File: src/rtl/ulut_array.sv
// Array of CH independent K-input LUT channels, configured through a serial shift chain.
// Define ULUT_CHAIN_OUT_EN to add cfg_sout and enable daisy-chained loading across instances.
module ulut_array #(
    parameter int K  = 2,
    parameter int CH = 4
) (
    input  logic              clk,
    input  logic              rst,
    input  logic              cfg_start,
    input  logic              cfg_valid,
    input  logic              cfg_data,
    output logic              cfg_done,
    input  logic [CH*K-1:0]   lut_in,
    output logic [CH-1:0]     lut_out
`ifdef ULUT_CHAIN_OUT_EN
    ,
    output logic              cfg_sout
`endif
);

    localparam int TT    = 1 << K;
    localparam int FW    = TT + 1;
    localparam int TOTAL = CH * FW;
    localparam int CW    = $clog2(TOTAL + 1);

    localparam logic [CW-1:0] CNT_LAST = CW'(TOTAL - 1);
    localparam logic [CW-1:0] CNT_FULL = CW'(TOTAL);

    typedef enum logic [1:0] {
        IDLE,
        LOAD,
        RUN
    } state_t;

    state_t            state;
    state_t            next_state;
    logic [TOTAL-1:0]  chain;
    logic [CW-1:0]     cnt;
    logic [CH-1:0]     out_q;
    logic [CH-1:0]     tt_val;
    logic              shift_en;
    logic              cnt_clr;
    logic              running;

    always_ff @(posedge clk) begin
        if (rst) begin
            state <= IDLE;
        end else begin
            state <= next_state;
        end
    end

    // A start pulse always wins over a simultaneous data bit and restarts the count.
    always_comb begin
        next_state = state;
        shift_en   = 1'b0;
        cnt_clr    = 1'b0;
        case (state)
            IDLE: begin
                if (cfg_start) begin
                    next_state = LOAD;
                    cnt_clr    = 1'b1;
                end
            end
            LOAD: begin
                if (cfg_start) begin
                    cnt_clr = 1'b1;
                end else if (cfg_valid) begin
                    shift_en = 1'b1;
`ifndef ULUT_CHAIN_OUT_EN
                    if (cnt == CNT_LAST) begin
                        next_state = RUN;
                    end
`endif
                end
`ifdef ULUT_CHAIN_OUT_EN
                else if (cnt == CNT_FULL) begin
                    next_state = RUN;
                end
`endif
            end
            RUN: begin
                if (cfg_start) begin
                    next_state = LOAD;
                    cnt_clr    = 1'b1;
                end
            end
            default: begin
                next_state = IDLE;
            end
        endcase
    end

    always_ff @(posedge clk) begin
        if (rst) begin
            chain <= '0;
            cnt   <= '0;
        end else if (cnt_clr) begin
            cnt <= '0;
        end else if (shift_en) begin
            chain <= {chain[TOTAL-2:0], cfg_data};
`ifdef ULUT_CHAIN_OUT_EN
            if (cnt != CNT_FULL) begin
                cnt <= cnt + CW'(1);
            end
`else
            cnt <= cnt + CW'(1);
`endif
        end
    end

    assign running = (state == RUN);

`ifdef ULUT_CHAIN_OUT_EN
    assign cfg_done = running || ((state == LOAD) && (cnt == CNT_FULL));
    assign cfg_sout = chain[TOTAL-1];
`else
    assign cfg_done = running;
`endif

    // Registered channels only track the table while running, so they read 0 on the first RUN cycle.
    always_ff @(posedge clk) begin
        if (rst) begin
            out_q <= '0;
        end else if (running) begin
            out_q <= tt_val;
        end else begin
            out_q <= '0;
        end
    end

    for (genvar c = 0; c < CH; c++) begin : g_ch
        logic [TT-1:0] tt;
        logic          reg_sel;

        assign tt         = chain[c*FW +: TT];
        assign reg_sel    = chain[c*FW + TT];
        assign tt_val[c]  = tt[lut_in[c*K +: K]];
        assign lut_out[c] = running & (reg_sel ? out_q[c] : tt_val[c]);
    end

endmodule

File: config.mk
export PLATFORM = ihp-sg13g2
export DESIGN_NAME = ulut_array
export DESIGN_NICKNAME = d
export VERILOG_FILES = /design/src/rtl/ulut_array.sv
export SDC_FILE = /design/constraint.sdc
export NUM_CORES = 1
export LEC_CHECK = 0
export BUFFER_PORTS_ARGS = -buffer_cell sg13g2_buf_4
export CAP_MARGIN = 20
export CORE_UTILIZATION = 60
export DETAILED_ROUTE_END_ITERATION = 7
export PLACE_DENSITY = 0.95
export SLEW_MARGIN = 25
export SYNTH_ARGS = -nofsm -noshare
export SYNTH_HDL_FRONTEND = slang
export SYNTH_SLANG_ARGS = --single-unit
File: constraint.sdc
create_clock -name clk -period 1.89 [get_ports clk]
set_input_delay 0.189 -clock clk [delete_from_list [all_inputs] [get_ports clk]]
set_output_delay 0.189 -clock clk [all_outputs]
set_load 0.03 [all_outputs]
File: ihp-sg13g2_excerpts/config.mk
# Some lines of ihp-sg13g2/config.mk
# The design's config.mk overrides what is set with ?=.
export DONT_USE_CELLS += \
sg13g2_lgcp_1 \
sg13g2_sighold \
sg13g2_slgcp_1 \
sg13g2_dfrbp_2
export CORE_MARGIN ?= 17.5
export PLACE_DENSITY ?= 0.65
export MIN_ROUTING_LAYER    ?= Metal2
export MAX_ROUTING_LAYER    ?= Metal5
File: ihp-sg13g2_excerpts/tech.lef
# Some lines of ihp-sg13g2/lef/sg13g2_tech.lef
LAYER Metal2
  TYPE ROUTING ;
  DIRECTION VERTICAL ;
  PITCH 0.48 ;
  WIDTH 0.20 ;
END Metal2
LAYER Metal3
  TYPE ROUTING ;
  DIRECTION HORIZONTAL ;
  PITCH 0.42 ;
  WIDTH 0.20 ;
END Metal3
LAYER Metal4
  TYPE ROUTING ;
  DIRECTION VERTICAL ;
  PITCH 0.48 ;
  WIDTH 0.20 ;
END Metal4
LAYER Metal5
  TYPE ROUTING ;
  DIRECTION HORIZONTAL ;
  PITCH 0.42 ;
  WIDTH 0.20 ;
END Metal5
# Some lines of ihp-sg13g2/lef/sg13g2_stdcell.lef
SITE CoreSite
  CLASS CORE ;
  SIZE 0.48 BY 3.78 ;
END CoreSite
File: ihp-sg13g2_excerpts/setRC.tcl
# Some lines of ihp-sg13g2/setRC.tcl
# Resistance in kohm and capacitance in pF, per um of wire. Final timing uses extracted values instead.
set_layer_rc -layer Metal2 -resistance 2.53519E-03 -capacitance 1.69121E-04
set_layer_rc -layer Metal3 -resistance 1.54329E-03 -capacitance 1.82832E-04
set_layer_rc -layer Metal4 -resistance 6.31424E-04 -capacitance 1.66454E-04
set_layer_rc -layer Metal5 -resistance 6.84051E-04 -capacitance 8.57431E-05
set_wire_rc -signal -resistance 2.07259E-03 -capacitance 1.73072E-04
set_wire_rc -clock -resistance 2.48603E-03 -capacitance 1.44812E-04
File: ihp-sg13g2_excerpts/cells.lib
/* Parts of the Liberty data used for synthesis and timing (excerpt, values as in the source).
   Cells: for some kinds of gate, the type with the most total area after synthesis (run 1). Some
   cells of the worst setup path after layout (run 1) are included. Some of that path's arcs have
   their delay table, in full. The other tables are samples, cut to their first index points. Other
   cells, attributes and tables are omitted. */
/* ihp-sg13g2/lib/sg13g2_stdcell_typ_1p20V_25C.lib */
library (sg13g2_stdcell_typ_1p20V_25C) {
  delay_model : table_lookup;
  capacitive_load_unit (1,pf);
  leakage_power_unit : "1pW";
  time_unit : "1ns";
  voltage_unit : "1V";
  input_threshold_pct_fall : 50;
  input_threshold_pct_rise : 50;
  nom_temperature : 25;
  nom_voltage : 1.2;
  output_threshold_pct_fall : 50;
  output_threshold_pct_rise : 50;
  slew_lower_threshold_pct_fall : 20;
  slew_lower_threshold_pct_rise : 20;
  slew_upper_threshold_pct_fall : 80;
  slew_upper_threshold_pct_rise : 80;
  operating_conditions (sg13g2_stdcell_typ_1p20V_25C) {
    process : 1;
    temperature : 25;
    voltage : 1.2;
  }
  power_lut_template (POWER_7x7ds1) {
    variable_1 : input_transition_time;
    variable_2 : total_output_net_capacitance;
  }
  lu_table_template (TIMING_DELAY_7x7ds1) {
    variable_1 : input_net_transition;
    variable_2 : total_output_net_capacitance;
  }
  power_lut_template (passive_POWER_7x1ds1) {
    variable_1 : input_transition_time;
  }
  cell (sg13g2_a21oi_1) {
    area : 9.072;
    cell_leakage_power : 114.477;
    pin (Y) {
      direction : "output";
      function : "!((A1*A2)+B1)";
      timing () {
        related_pin : "A1";
        timing_sense : negative_unate;
        timing_type : combinational;
        cell_rise (TIMING_DELAY_7x7ds1) {
          index_1 ("0.0186, 0.0966, 0.174, 0.3294, 0.6408, 1.263, 2.5074");
          index_2 ("0.001, 0.0234, 0.039, 0.0648, 0.108, 0.18, 0.3");
          values ( \
            "0.0469102, 0.178703, 0.268736, 0.417645, 0.666346, 1.08112, 1.77306", \
            "0.0726478, 0.211162, 0.301619, 0.450773, 0.700058, 1.11469, 1.80719", \
            "0.0867366, 0.238452, 0.33006, 0.479457, 0.728737, 1.14493, 1.8359", \
            "0.104241, 0.286579, 0.384197, 0.536899, 0.787412, 1.20277, 1.8944", \
            "0.123357, 0.362764, 0.476565, 0.644055, 0.90416, 1.32262, 2.015", \
            "0.142695, 0.469674, 0.613915, 0.814119, 1.10644, 1.5496, 2.25152", \
            "0.167298, 0.610371, 0.806202, 1.06678, 1.42268, 1.93598, 2.69387" \
          );
        }
      }
      internal_power () {
        related_pin : "B1";
        rise_power (POWER_7x7ds1) {
          index_1 ("0.0186, 0.0966");
          index_2 ("0.001, 0.0234, 0.039");
          values ( \
            "0.00220478, 0.00264468, 0.0026041", \
            "0.00214634, 0.00240001, 0.00244723" \
          );
        }
      }
    }
    pin (A1) {
      direction : "input";
      capacitance : 0.00301392;
    }
    pin (A2) {
      direction : "input";
      capacitance : 0.00304949;
    }
    pin (B1) {
      direction : "input";
      capacitance : 0.00287829;
    }
  }
  cell (sg13g2_dfrbpq_1) {
    area : 48.9888;
    cell_leakage_power : 510.516;
    pin (Q) {
      direction : "output";
      function : "IQ";
    }
    pin (CLK) {
      direction : "input";
      capacitance : 0.00276968;
      internal_power () {
        rise_power (passive_POWER_7x1ds1) {
          index_1 ("0.0186, 0.0966");
          values ( \
            "0.0110468, 0.0106605" \
          );
        }
      }
    }
    pin (D) {
      direction : "input";
      capacitance : 0.00141962;
    }
    pin (RESET_B) {
      direction : "input";
      capacitance : 0.00508666;
    }
    ff (IQ,IQN) {
      clear : "RESET_B'";
      clocked_on : "CLK";
      next_state : "D";
    }
  }
  cell (sg13g2_nand3_1) {
    area : 9.072;
    cell_leakage_power : 87.1848;
    pin (Y) {
      direction : "output";
      function : "!(A*B*C)";
      timing () {
        related_pin : "C";
        timing_sense : negative_unate;
        timing_type : combinational;
        cell_fall (TIMING_DELAY_7x7ds1) {
          index_1 ("0.0186, 0.0966, 0.174, 0.3294, 0.6408, 1.263, 2.5074");
          index_2 ("0.001, 0.0234, 0.039, 0.0648, 0.108, 0.18, 0.3");
          values ( \
            "0.0571511, 0.192513, 0.285443, 0.439264, 0.696317, 1.12471, 1.839", \
            "0.0828929, 0.223763, 0.317191, 0.471129, 0.728545, 1.15743, 1.87152", \
            "0.099889, 0.250183, 0.344842, 0.499122, 0.756678, 1.18554, 1.8998", \
            "0.123249, 0.295429, 0.395541, 0.55316, 0.811579, 1.24064, 1.95658", \
            "0.153729, 0.37037, 0.482429, 0.65214, 0.919915, 1.35218, 2.06685", \
            "0.191117, 0.4857, 0.621321, 0.817591, 1.11162, 1.56554, 2.29138", \
            "0.248953, 0.650458, 0.832689, 1.07665, 1.42319, 1.93123, 2.70611" \
          );
        }
      }
    }
    pin (A) {
      direction : "input";
      capacitance : 0.00287977;
    }
    pin (B) {
      direction : "input";
      capacitance : 0.00300949;
    }
    pin (C) {
      direction : "input";
      capacitance : 0.00297917;
    }
  }
  cell (sg13g2_nor2b_2) {
    area : 12.7008;
    pin (Y) {
      direction : "output";
      function : "!(A+!B_N)";
      timing () {
        related_pin : "B_N";
        timing_sense : positive_unate;
        timing_type : combinational;
        cell_rise (TIMING_DELAY_7x7ds1) {
          index_1 ("0.0186, 0.0966, 0.174, 0.3294, 0.6408, 1.263, 2.5074");
          index_2 ("0.001, 0.0468, 0.078, 0.1296, 0.216, 0.36, 0.6");
          values ( \
            "0.0785573, 0.213982, 0.30378, 0.452294, 0.700361, 1.11411, 1.80351", \
            "0.116584, 0.252127, 0.34221, 0.490906, 0.739416, 1.15316, 1.84362", \
            "0.14183, 0.278166, 0.368214, 0.51686, 0.765546, 1.17908, 1.86885", \
            "0.178896, 0.316831, 0.406917, 0.555457, 0.803968, 1.21797, 1.90772", \
            "0.230183, 0.372619, 0.462722, 0.611102, 0.859727, 1.27363, 1.96328", \
            "0.299348, 0.451771, 0.541562, 0.690273, 0.938432, 1.35275, 2.04218", \
            "0.39223, 0.563752, 0.653312, 0.801278, 1.05065, 1.46385, 2.15312" \
          );
        }
      }
    }
    pin (A) {
      direction : "input";
      capacitance : 0.00567165;
    }
    pin (B_N) {
      direction : "input";
      capacitance : 0.00268047;
    }
  }
}
Yosys cells after proc, flatten, opt, wreduce, memory -nomap -nowiden

Index checks and enable logic that the tools add are counted.

Reduce and logical (&&, ||, !) cells: 7
Mux-type cells: 22
Eq/ne operators: 7
Bitwise gates (word level): 6
$lt $le $gt $ge: 4
$add $sub $neg: 1

Operators by type and width:

| operator              | count |
|---|---|
| $mux W1               | 13 |
| $lt A2 B3 Y1 const B  | 4 |
| $bmux W1 S2           | 4 |
| $mux W2               | 4 |
| $ne A2 B2 Y1 const B  | 3 |
| $reduce_or A2 Y1      | 3 |
| $add A5 B1 Y5 const B | 1 |
| $eq A5 B5 Y1 const B  | 1 |
| $and A1 B1 Y1         | 4 |
| $pmux W2 S2           | 1 |
| $reduce_and A4 Y1     | 1 |
| $reduce_or A3 Y1      | 1 |
| $eq A2 B1 Y1 const B  | 1 |
| $eq A2 B2 Y1 const B  | 1 |
| $logic_not A2 Y1      | 1 |
| $ne A2 B1 Y1 const B  | 1 |
| $not A1 Y1            | 2 |
| $reduce_and A2 Y1     | 1 |

Input port bits: 13
Flip-flop bits (word level): 31

Depth between registers and ports, before layout

Gate-level depths: netlist (run 1).

Depth after elaboration: 5
Mapped depth: 4
Gate-level depth less buffers: 3

Least setup slack after synthesis (run 1)

OpenSTA, ideal clock, no wires.

Kind: input to output
Start: input port lut_in[0]
End: output port lut_out[0]
Arrival time: 0.659 ns
Path slack: 1.042 ns
Stages on the path: 3
Path buffers: 0
Cell sequence: mux4_1 nand2b_1 a21oi_1

Longest elaborated chain between the ends: 4

RTL lines:

| what                          | RTL line | text |
|---|---|---|
| from (decl)                   | 13       | `input logic [CH*K-1:0] lut_in,` |
| $bmux W1 S2                   | 138      | `assign tt_val[c] = tt[lut_in[c*K +: K]];` |
| $mux W1 (not written as such) | 138      |  |
| $mux W1                       | 139      | `assign lut_out[c] = running & (reg_sel ? out_q[c] : tt_val[c]);` |
| $and A1 B1 Y1                 | 139      |  |
| to (decl)                     | 14       | `output logic [CH-1:0] lut_out` |

No other way between the ends. The select of a mux whose other input is x is not followed.

Worst setup path in the final report (run 1)

Start: register state[0]
End: register chain[1]

Longest elaborated chain between the ends: 5
Elaborated cells between the ends (all ways): 8

RTL lines:

| what                                   | RTL line | text |
|---|---|---|
| from (decl)                            | 35       | `state_t state;` |
| from (signal assigned)                 | 49       | `state <= next_state;` |
| $eq A2 B2 Y1 (tied with other cells)   | 58       | `case (state)` |
| $reduce_or A3 Y1 (no source line)      | --       |  |
| $mux W1                                | --       |  |
| $not A1 Y1 (no source line)            | --       |  |
| $reduce_and A2 Y1 (no source line) (*) | --       |  |
| to (signal assigned)                   | 101      | `chain <= {chain[TOTAL-2:0], cfg_data};` |
| to (decl)                              | 37       | `logic [TOTAL-1:0] chain;` |

Mark *: on every way between the ends. The rest lies on a longest branch, timed or not.
A chain may end at the register's enable or synchronous reset.

The excerpt's cells in the synthesized netlist (run 1)

Instances and area:

| cell                          | count | area (µm²) |
|---|---|---|
| dfrbpq_1                      | 31    | 1518.7 |
| a21oi_1                       | 32    | 290.3 |
| nand3_1                       | 23    | 208.7 |
| nor2b_2                       | 2     | 25.4 |
| types not in the excerpt (20) | 82    | 918.1 |
| total                         | 170   | 2961.1 |

Cell delays on the worst setup path of the routed design (run 1)

Loads are pin plus wire capacitance. Wire resistance can move a delay away from a plain table lookup.

Kind: register to register
Clock arrival at the launching flip-flop: 0.2077 ns

Arcs:

| cell     | arc      | edges        | input wire delay (ns) | slew at the input (ns) | fanout | output load (pF) | arc delay (ns) |
|---|---|---|---|---|---|---|---|
| dfrbpq_1 | CLK to Q | rise to rise | 0.0000                | 0.0354                 | 5      | 0.0214           | 0.2236 |
| nor2b_2  | B_N to Y | rise to rise | 0.0002                | 0.0938                 | 6      | 0.0290           | 0.1976 |
| buf_1    | A to X   | rise to rise | 0.0008                | 0.1374                 | 8      | 0.0403           | 0.2076 |
| buf_1    | A to X   | rise to rise | 0.0005                | 0.1697                 | 7      | 0.0306           | 0.1895 |
| nand3_1  | C to Y   | rise to fall | 0.0002                | 0.1309                 | 1      | 0.0044           | 0.1127 |
| a21oi_1  | A1 to Y  | fall to rise | 0.0000                | 0.0734                 | 1      | 0.0055           | 0.0922 |

Arrival time: 1.2326 ns
Data required time: 1.9679 ns
Path slack: 0.7353 ns

==> metrics, run 1 <==
Min-Delay Path Depth=3; number of DRC markers in iteration 0=approximately 140; worst flop-to-flop path endpoint=chain[1]$_SDFFE_PP0P_; pins over their fanout limit=0; H-tree Lvls=3; type of the tightest min-delay check=in2reg; Gate Count Post-Synth=170; crit path cell chain=nor2b_2 > buf_1 > buf_1 > nand3_1 > a21oi_1; Resized cells post-CTS=0; critical path buffer and inverter count=2; worst min-delay path endpoint=chain[0]$_SDFFE_PP0P_; Post-Route WL=5530 um; # Max-Cap Violations=0; setup ws final=around 740 ps; Synth Cell Area=0.00296 sq mm; YS warnings=1; Slew @ Worst Pin=206 ps; Remaining DRCs=0; Num CTS Buffers=9; fin nets=247; gr usage total=0.0762; #FFs+latches synth=31; clk buf depth=2; max_slew headroom=0.918; max-slew violation count=0; Post-CTS Setup Repair Bufs=0; sequential share of the synthesized area=0.513; Crit Path Category=reg2reg; vias in the first global route=about 1,400; Placement Setup Slack=757 ps; data arrival time at the worst-slack endpoint=1230 ps; Most common cell on crit path=buf_1; unrepaired setup endpoints after global routing=false; Skew-Pair Late Insertion Delay=210 ps; CP max FO=8; crit path launch=state[0]$_SDFFE_PP0P_; Synth area leaders=dfrbpq_1 51%, a21oi_1 9.8%, nand3_1 7.0%; Port Buffers=17; multi-input logic area=0.00132 sq mm; diode count=0; share of layout cells above drive strength 1=0.137; library cells used by synthesis=24; Starting Density=0.625; CP max-delay cell=dfrbpq_1; CP Data Required Time=roughly 2000 ps; CORE AREA=0.00474 sq mm; Worst-path clk slew=40 ps; # IOs=18; dpl cell area=0.00345 sq mm; filler cell count=188; r2r setup slk=approximately 740 ps; setup violators final=0; worst reg2reg path depth=5; CP Launch Type=register; reg2reg start=state[0]$_SDFFE_PP0P_; Well Taps=0; Pre-antenna DRT Iters=4; Post-Layout Inst Area=0.00359 sq mm; Final Skew=5.52 ps; hold_ws=173 ps; largest net degree at the start of global routing=9; routed via count=1,427; routability cong.=0.475; Final Cycle Share=0.611; uppermost layer routed=Metal4; initial antenna violation count=0; Vias/cell=6.12; CTS Sinks=31; Die Y=105 um; FMAX=~870 MHz; synth-to-layout area growth=21.3%; status=finished, final reports clean; CTS Hold Bufs=0; die extent in x=105 um; P_leak=94.9 nW; CP peak stage delay=220 ps; Metal4 wire len=263 um; FF/Latch Area=~0.0015 sq mm; Final Hold Fails=0; worst IR drop on VDD=6.10 mV; GR Overflow Total=0; WL/cell=23.7 um; site row count=18; Period minus WS final=1150 ps; power density over the cells=367 mW/mm^2; cell taking the most area after synthesis=dfrbpq_1; setup TNS=0 ps; first-pass GRT wire length=roughly 9100 um; Metal3 WL post-DR=2030 um; Mean Syn Cell Area=about 17 sq um; DIE AREA=about 0.011 sq mm; Metal2 wire length=3240 um; Antenna Violating Nets Remaining=0; TritonCTS clock tree=built; hpwl dp=between 4000 and 5000 um; CP top delay family=buffers and inverters; Synth top area share=0.513; crit end category=register; Root Buffer Master=buf_4; Final Total Pwr=1.32 mW; hold_sp=cfg_data
==> synth_stat cells <==
cell type  number
a221oi_1        1
nand4_1         1
inv_1           2
nor2b_2         2
o21ai_1        22
mux2_1          4
nor2_1          2
buf_1           4
buf_2           8
dfrbpq_1       31
nand2b_2        2
a21oi_1        32
and2_1          4
nor3_1          2
tiehi           1
nand2_1         5
mux4_1          4
nand3_1        23
nand3b_1        1
a21o_1          1
nor2b_1         1
nand2b_1       11
or2_1           4
nor4_2          2
==> sequential cells by signal (all words and copies together) (netlist names) <==
| name | flops |
|---|---|
| out_q | 4 |
| cnt | 5 |
| state | 2 |
| chain | 20 |
==> layout make-up <==
class | count | share of cell area
clock buffer | 9 | 0.0364
clock inverter | 1 | 0.00152
inverter | 2 | 0.00303
multi-input combinational | 124 | 0.368
sequential | 31 | 0.423
tie | 31 | 0.0627
timing repair buffer | 35 | 0.105
==> where the power goes <==
group	total (mW)	switching [mW]	internal [mW]
combinational	0.0921	0.0549	0.0372
clock	0.331	0.156	0.175
sequential	0.893	0.00260	0.890
total	1.32	0.213	1.10
==> kinds of logic (layout without fill, tap and decap cells) <==
logic type	after synthesis	after routing	synth area share
other	1	31	0.00245
and+or+nand+nor	60	60	0.196
buffers and inverters	14	47	0.0380
AOI/OAI and AO/OA	56	56	0.175
DFF	31	31	0.513
muxes	8	8	0.0760
==> worst min-delay path, delay by kind of cell <==
family	cells	cell delay, ps
buf+inv	1	60
simple gates	1	30
compound gates	1	60
==> routing by layer <==
metal	vias up	track usage
Metal1	734	-
Metal2	641	0.220
Metal3	52	0.0968
Metal4	0	0.00533
Metal5	-	0
==> worst max path at each step <==
stage | endpoint | slack [ps] | cells past startpoint
after floorplan | lut_out[0] | 1040 | 3
after global placement | chain[5]$_SDFFE_PP0P_ | 830 | 5
after detailed placement | chain[1]$_SDFFE_PP0P_ | 760 | 5
after CTS | chain[1]$_SDFFE_PP0P_ | 750 | 5
after global routing | chain[5]$_SDFFE_PP0P_ | 650 | 5
final | chain[1]$_SDFFE_PP0P_ | 740 | 5
==> metrics by stage <==
step	cells	utilization
CTS	233	0.758
global placement	223	0.730
global route	233	0.758
finish	233	0.758
detailed placement	223	0.730
floorplan	200	-
==> placed cells by master, fill, tap and decap left out <==
cell | Yosys | layout
nand2b_1 | 11 | 11
tiehi | 1 | 31
nand3b_1 | 1 | 1
nand2_1 | 5 | 5
nor2_1 | 2 | 2
a21oi_1 | 32 | 32
inv_1 | 2 | 3
nor3_1 | 2 | 2
mux4_1 | 4 | 4
a221oi_1 | 1 | 1
and2_1 | 4 | 4
or2_1 | 4 | 4
nand2b_2 | 2 | 2
o21ai_1 | 22 | 22
nand3_1 | 23 | 23
nor2b_1 | 1 | 1
dfrbpq_1 | 31 | 31
nand4_1 | 1 | 1
a21o_1 | 1 | 1
buf_1 | 4 | 18
buf_4 | 0 | 26
nor4_2 | 2 | 2
mux2_1 | 4 | 4
nor2b_2 | 2 | 2
(Power assumes the default switching activity.)
==> run 2, diff against run 1 <==
- CORE_UTILIZATION: 60 -> 58
- PLACE_DENSITY: 0.95 -> 0.93
- clock period: 1.89 -> 1.2 ns (I/O delays scaled with it)
==> metrics, run 2 (same netlist as run 1, synthesis figures left out) <==
status=finished, final reports clean; CORE AREA=0.00483 sq mm (+2.1%); crit path cell chain=mux4_1 > nand2b_1 > a21oi_1 > buf_4; CTS Hold Bufs=0 (unchanged); Starting Density=0.613 (-0.0127); data arrival time at the worst-slack endpoint=950 ps (-280 ps); routability cong.=0.491 (+3.5%); number of flip-flops in the largest register=20 (unchanged); clk buf depth=2 (unchanged); Remaining DRCs=0 (unchanged); unrepaired setup endpoints after global routing=false; setup violators final=0 (unchanged); max-slew violation count=0 (unchanged); CTS Sinks=31 (unchanged); Pint=1.74 mW (+58%); Post-CTS Setup Repair Bufs=0 (unchanged); vias in the first global route=1,453 (+1.6%); largest net degree at the start of global routing=9 (unchanged); gr usage total=0.0761 (-0.0000954); site row count=18 (unchanged); initial antenna violation count=0 (unchanged); first-pass GRT wire length=9060 um (unchanged); Die Y=106 um (+1.1%); CP peak stage delay=210 ps (about the same); Skew-Pair Late Insertion Delay=220 ps (about the same); largest register by flop count=chain; Vias/cell=6.39 (+4.3%); logic gate share of total power=0.071 (about the same); H-tree Lvls=3 (unchanged); Final Skew=4.04 ps (-1.48 ps); crit end category=primary output; Crit Path Category=reg2out; Num CTS Buffers=9 (unchanged); Psw=345 uW (+62%); max_slew headroom=0.917 (about the same); Resized cells post-CTS=0 (unchanged); Port Buffers=17 (unchanged); Final Cycle Share=0.890; DIE AREA=0.0113 sq mm (+2.3%); Root Buffer Master=buf_4; GR Overflow Total=0 (unchanged); P_leak=96.7 nW (+1.9%); Post-Route WL=5680 um (+2.7%); biggest regs=chain: 20 flops, cnt: 5 flops, out_q: 4 flops; WL/cell=24.2 um (+1.8%); # Max-Cap Violations=0 (unchanged); hpwl dp=4170 um (+1.2%); most common cell after layout, fill and taps aside=a21oi_1; Final Hold Fails=0 (unchanged); worst IR drop on VDD=6.09 mV (-0.11%); type of the tightest min-delay check=in2reg; FMAX=937 MHz; sw frac=0.165 (+0.00338); Antenna Violating Nets Remaining=0 (unchanged); setup TNS=0 ps (unchanged); routed via count=1,501 (+5.2%); CP Data Required Time=1080 ps (-890 ps); commonest non-fill, non-tap cells in the layout=32 x a21oi_1, 31 x dfrbpq_1, 31 x tiehi, 26 x buf_4, 23 x nand3_1; diode count=0 (unchanged); Clk network pwr share=0.253 (about the same); Well Taps=0 (unchanged); # IOs=18 (unchanged); Pre-antenna DRT Iters=4 (unchanged); synth-to-layout area growth=21.8%; TritonCTS clock tree=built; CP Launch Type=register; pins over their fanout limit=0 (unchanged); Slew @ Worst Pin=208 ps (+1.65 ps); CP max FO=3 (-5); number of DRC markers in iteration 0=132 (-2.9%); power density over the cells=578 mW/mm^2 (+58%); share of layout cells above drive strength 1=0.136 (-0.00117); die extent in x=106 um (+1.1%); Sequential Power Share=0.675 (-0.003); CP max-delay cell=dfrbpq_1; Final Total Pwr=2.08 mW (+58%); Worst-path clk slew=40 ps (about the same); Period minus WS final=1070 ps; fin nets=249 (+0.81%)
[run 2: changes by cell type in the layout (fill, tap and decap cells not counted)]
cell   previous run  this run
buf_1            18        20
[run 2: stage by stage]
step / utilization / std cells / hold WS, ps / instance area (sq um) / worst slack [ps]
after floorplan: - / 200 / 229 / 3180 / 435
after global placement: 0.718 / 225 / 295 / 3470 / 296
after detailed placement: 0.718 / 225 / 307 / 3470 / 224
after CTS: 0.746 / 235 / 87.8 / 3610 / 130
after global routing: 0.746 / 235 / 81.7 / 3610 / 46.0
final: 0.746 / 235 / 88.2 / 3610 / 133
[run 2: power groups by stage]
stage / Sequential [mW] / Clock [mW] / Combinational [mW]
after floorplan: 1.42 / 0 / 0.0933
after global placement: 1.42 / 0 / 0.134
after detailed placement: 1.42 / 0 / 0.140
after CTS: 1.41 / 0.530 / 0.143
after global routing: 1.41 / 0.577 / 0.160
final: 1.41 / 0.528 / 0.148
[run 2: critical path: cells and delay by family, from the launching register on]
family / cells / cell delay [ps]
DFF: 1 / 210
and+or+nand+nor: 1 / 70
buffers and inverters: 1 / 140
AOI/OAI and AO/OA: 1 / 100
muxes: 1 / 200
[run 2: layer usage]
layer / share of wire / track usage / vias up / wire, um
Metal5: 0.0016 / 0 / - / 9
Metal4: 0.061 / 0.00868 / 2 / 345
Metal2: 0.56 / 0.217 / 687 / 3160
Metal1: - / - / 740 / -
Metal3: 0.38 / 0.0952 / 72 / 2170
[run 2: area by class of cell]
| type | count | area [sq um] |
|---|---|---|
| tie cells | 31 | 225 |
| flip-flops and latches | 31 | 1520 |
| fillers | 214 | 1230 |
| clock inverters | 1 | 5.44 |
| multi-input cells | 124 | 1320 |
| clock buffers | 9 | 131 |
| inverters | 2 | 10.9 |
| repair buffers | 37 | 392 |
[run 2: path summary, 6_finish.rpt]
kind | start | end | slack [ps] | cells past startpoint
min reg2reg | chain[8]$_SDFFE_PP0P_ | chain[9]$_SDFFE_PP0P_ | 330 | 2
min | cfg_data | chain[0]$_SDFFE_PP0P_ | 90 | 3
max reg2reg | state[0]$_SDFFE_PP0P_ | chain[5]$_SDFFE_PP0P_ | 190 | 4
max | chain[12]$_SDFFE_PP0P_ | lut_out[2] | 130 | 4
==> run 3, diff against run 2 <==
- CORE_UTILIZATION: 58 -> 60
- PLACE_DENSITY: 0.93 -> 0.95
- clock period: 1.2 -> 1.3 ns (I/O delays scaled with it)
==> metrics, run 3 (same netlist as run 1, synthesis figures left out) <==
status=finished, final reports clean; Final Cycle Share=0.831; max_slew headroom=0.911 (-0.00551); Sequential Power Share=0.677 (+0.002); Vias/cell=6.53 (+2.2%); data arrival time at the worst-slack endpoint=950 ps (about the same); number of flip-flops in the largest register=20 (unchanged); share of layout cells above drive strength 1=0.137 (+0.00117); GR Overflow Total=0 (unchanged); Well Taps=0 (unchanged); clk buf depth=2 (unchanged); Skew-Pair Late Insertion Delay=220 ps (about the same); power density over the cells=534 mW/mm^2 (-7.5%); WL/cell=25.3 um (+4.7%); hpwl dp=4040 um (-3.0%); diode count=0 (unchanged); type of the tightest min-delay check=in2reg; Num CTS Buffers=9 (unchanged); Starting Density=0.625 (+0.0127); CORE AREA=0.00474 sq mm (-2.0%); multi-input logic area=0.00132 sq mm (unchanged); largest register by flop count=chain; site row count=18 (unchanged); logic gate share of total power=0.072 (about the same); Worst-path clk slew=40 ps (about the same); Post-Route WL=5900 um (+3.8%); H-tree Lvls=3 (unchanged); unrepaired setup endpoints after global routing=false; setup violators final=0 (unchanged); routed via count=1,521 (+1.3%); # Max-Cap Violations=0 (unchanged); setup ws final=220 ps (+87.7 ps); die extent in x=105 um (-1.1%); most common cell after layout, fill and taps aside=a21oi_1; GR Util Metal2=0.233 (+0.0158); TritonCTS clock tree=built; CP Data Required Time=1170 ps (+90 ps); # IOs=18 (unchanged); pins over their fanout limit=0 (unchanged); Antenna Violating Nets Remaining=0 (unchanged); biggest regs=chain: 20 flops, cnt: 5 flops, out_q: 4 flops; Remaining DRCs=0 (unchanged); Metal3 Usage GRT=0.105 (+0.0102); grt Metal4 use=0.00756 (-0.00113); Pint=1.60 mW (-7.7%); routability cong.=0.477 (-2.9%); worst IR drop on VDD=8.58 mV (+41%); initial antenna violation count=0 (unchanged); commonest non-fill, non-tap cells in the layout=32 x a21oi_1, 31 x dfrbpq_1, 31 x tiehi, 26 x buf_4, 23 x nand3_1; Port Buffers=17 (unchanged); gr busiest metal=Metal2; Clk network pwr share=0.251 (-0.002); Crit Path Category=reg2out; P_leak=95.3 nW (-1.5%); filler cell count=188 (-12%); crit end category=primary output; CP Launch Type=register; dpl cells=223 (-0.89%); Resized cells post-CTS=0 (unchanged); Psw=314 uW (-8.8%); CTS Hold Bufs=0 (unchanged); synth-to-layout area growth=21.3%; Final Hold Fails=0 (unchanged); number of DRC markers in iteration 0=136 (+3.0%); CP max FO=3 (unchanged); gr usage total=0.0826 (+0.00650); setup TNS=0 ps (unchanged); CTS Sinks=31 (unchanged); Die Y=105 um (-1.1%); Slew @ Worst Pin=222 ps (+13.8 ps); sw frac=0.164 (-0.00166); FMAX=about 900 MHz; Final Non-Filler Cells=233 (-0.85%); max-slew violation count=0 (unchanged); largest net degree at the start of global routing=9 (unchanged); Placement Setup Slack=311 ps (+86.5 ps); Post-CTS Setup Repair Bufs=0 (unchanged); vias in the first global route=1,530 (+5.3%); Final Total Pwr=1.92 mW (-7.9%); Pre-antenna DRT Iters=4 (unchanged); Final Skew=5.35 ps (+1.31 ps); fin nets=247 (-0.80%); first-pass GRT wire length=9780 um (+7.9%); DIE AREA=0.0111 sq mm (-2.2%); Period minus WS final=between 1000 and 1500 ps; FF/Latch Area=0.00152 sq mm (unchanged); final core area utilization=0.758 (+0.0124); Root Buffer Master=buf_4
==> run 3: cell count changes in the layout (fill, tap and decap cells not counted), sizes merged <==
cell  previous run  this run
buf             46        44
==> run 3: layout make-up <==
class | count | share of cell area
Clock buffer | 9 | 0.0364
Clock inverter | 1 | 0.00152
Inverter | 2 | 0.00303
Multi-Input combinational cell | 124 | 0.368
Sequential cell | 31 | 0.423
Tie cell | 31 | 0.0627
Timing Repair Buffer | 35 | 0.105
==> run 3: path summary, 6_finish.rpt <==
check | cells past startpoint | end | from | slack [ps]
hold reg to reg | 2 | chain[1]$_SDFFE_PP0P_ | chain[0]$_SDFFE_PP0P_ | 320
setup reg to reg | 4 | chain[4]$_SDFFE_PP0P_ | state[0]$_SDFFE_PP0P_ | 280
setup / recovery | 4 | lut_out[3] | chain[15]$_SDFFE_PP0P_ | 220
hold / removal | 3 | chain[0]$_SDFFE_PP0P_ | cfg_data | 120
==> run 3: layer usage <==
metal | part of all wire | wire, um
Metal2 | 0.55 | 3250
Metal5 | 0.0064 | 38
Metal3 | 0.37 | 2200
Metal4 | 0.070 | 410
==> run 3: worst max-delay path, cell delays in order (launching register included) <==
cell	delay [ps]
dfrbpq_1	220
mux4_1	200
nand2b_1	70
a21oi_1	100
buf_4	140
==> run 3: per-stage QoR <==
stage                     hold WS, ps  area (sq um)
after floorplan                   239          3180
after global placement            297          3450
after detailed placement          305          3450
after CTS                         110          3590
after global routing             90.7          3590
final                             118          3590
==> run 3: power by group through the flow <==
| stage | logic (mW) | registers (mW) | clock network [mW] |
|---|---|---|---|
| 2_1_floorplan | 0.0862 | 1.31 | 0 |
| 3_3_place_gp | 0.123 | 1.31 | 0 |
| 3_5_place_dp | 0.131 | 1.31 | 0 |
| 4_1_cts | 0.135 | 1.30 | 0.488 |
| 5_1_grt | 0.150 | 1.30 | 0.533 |
| 6_report | 0.138 | 1.30 | 0.481 |
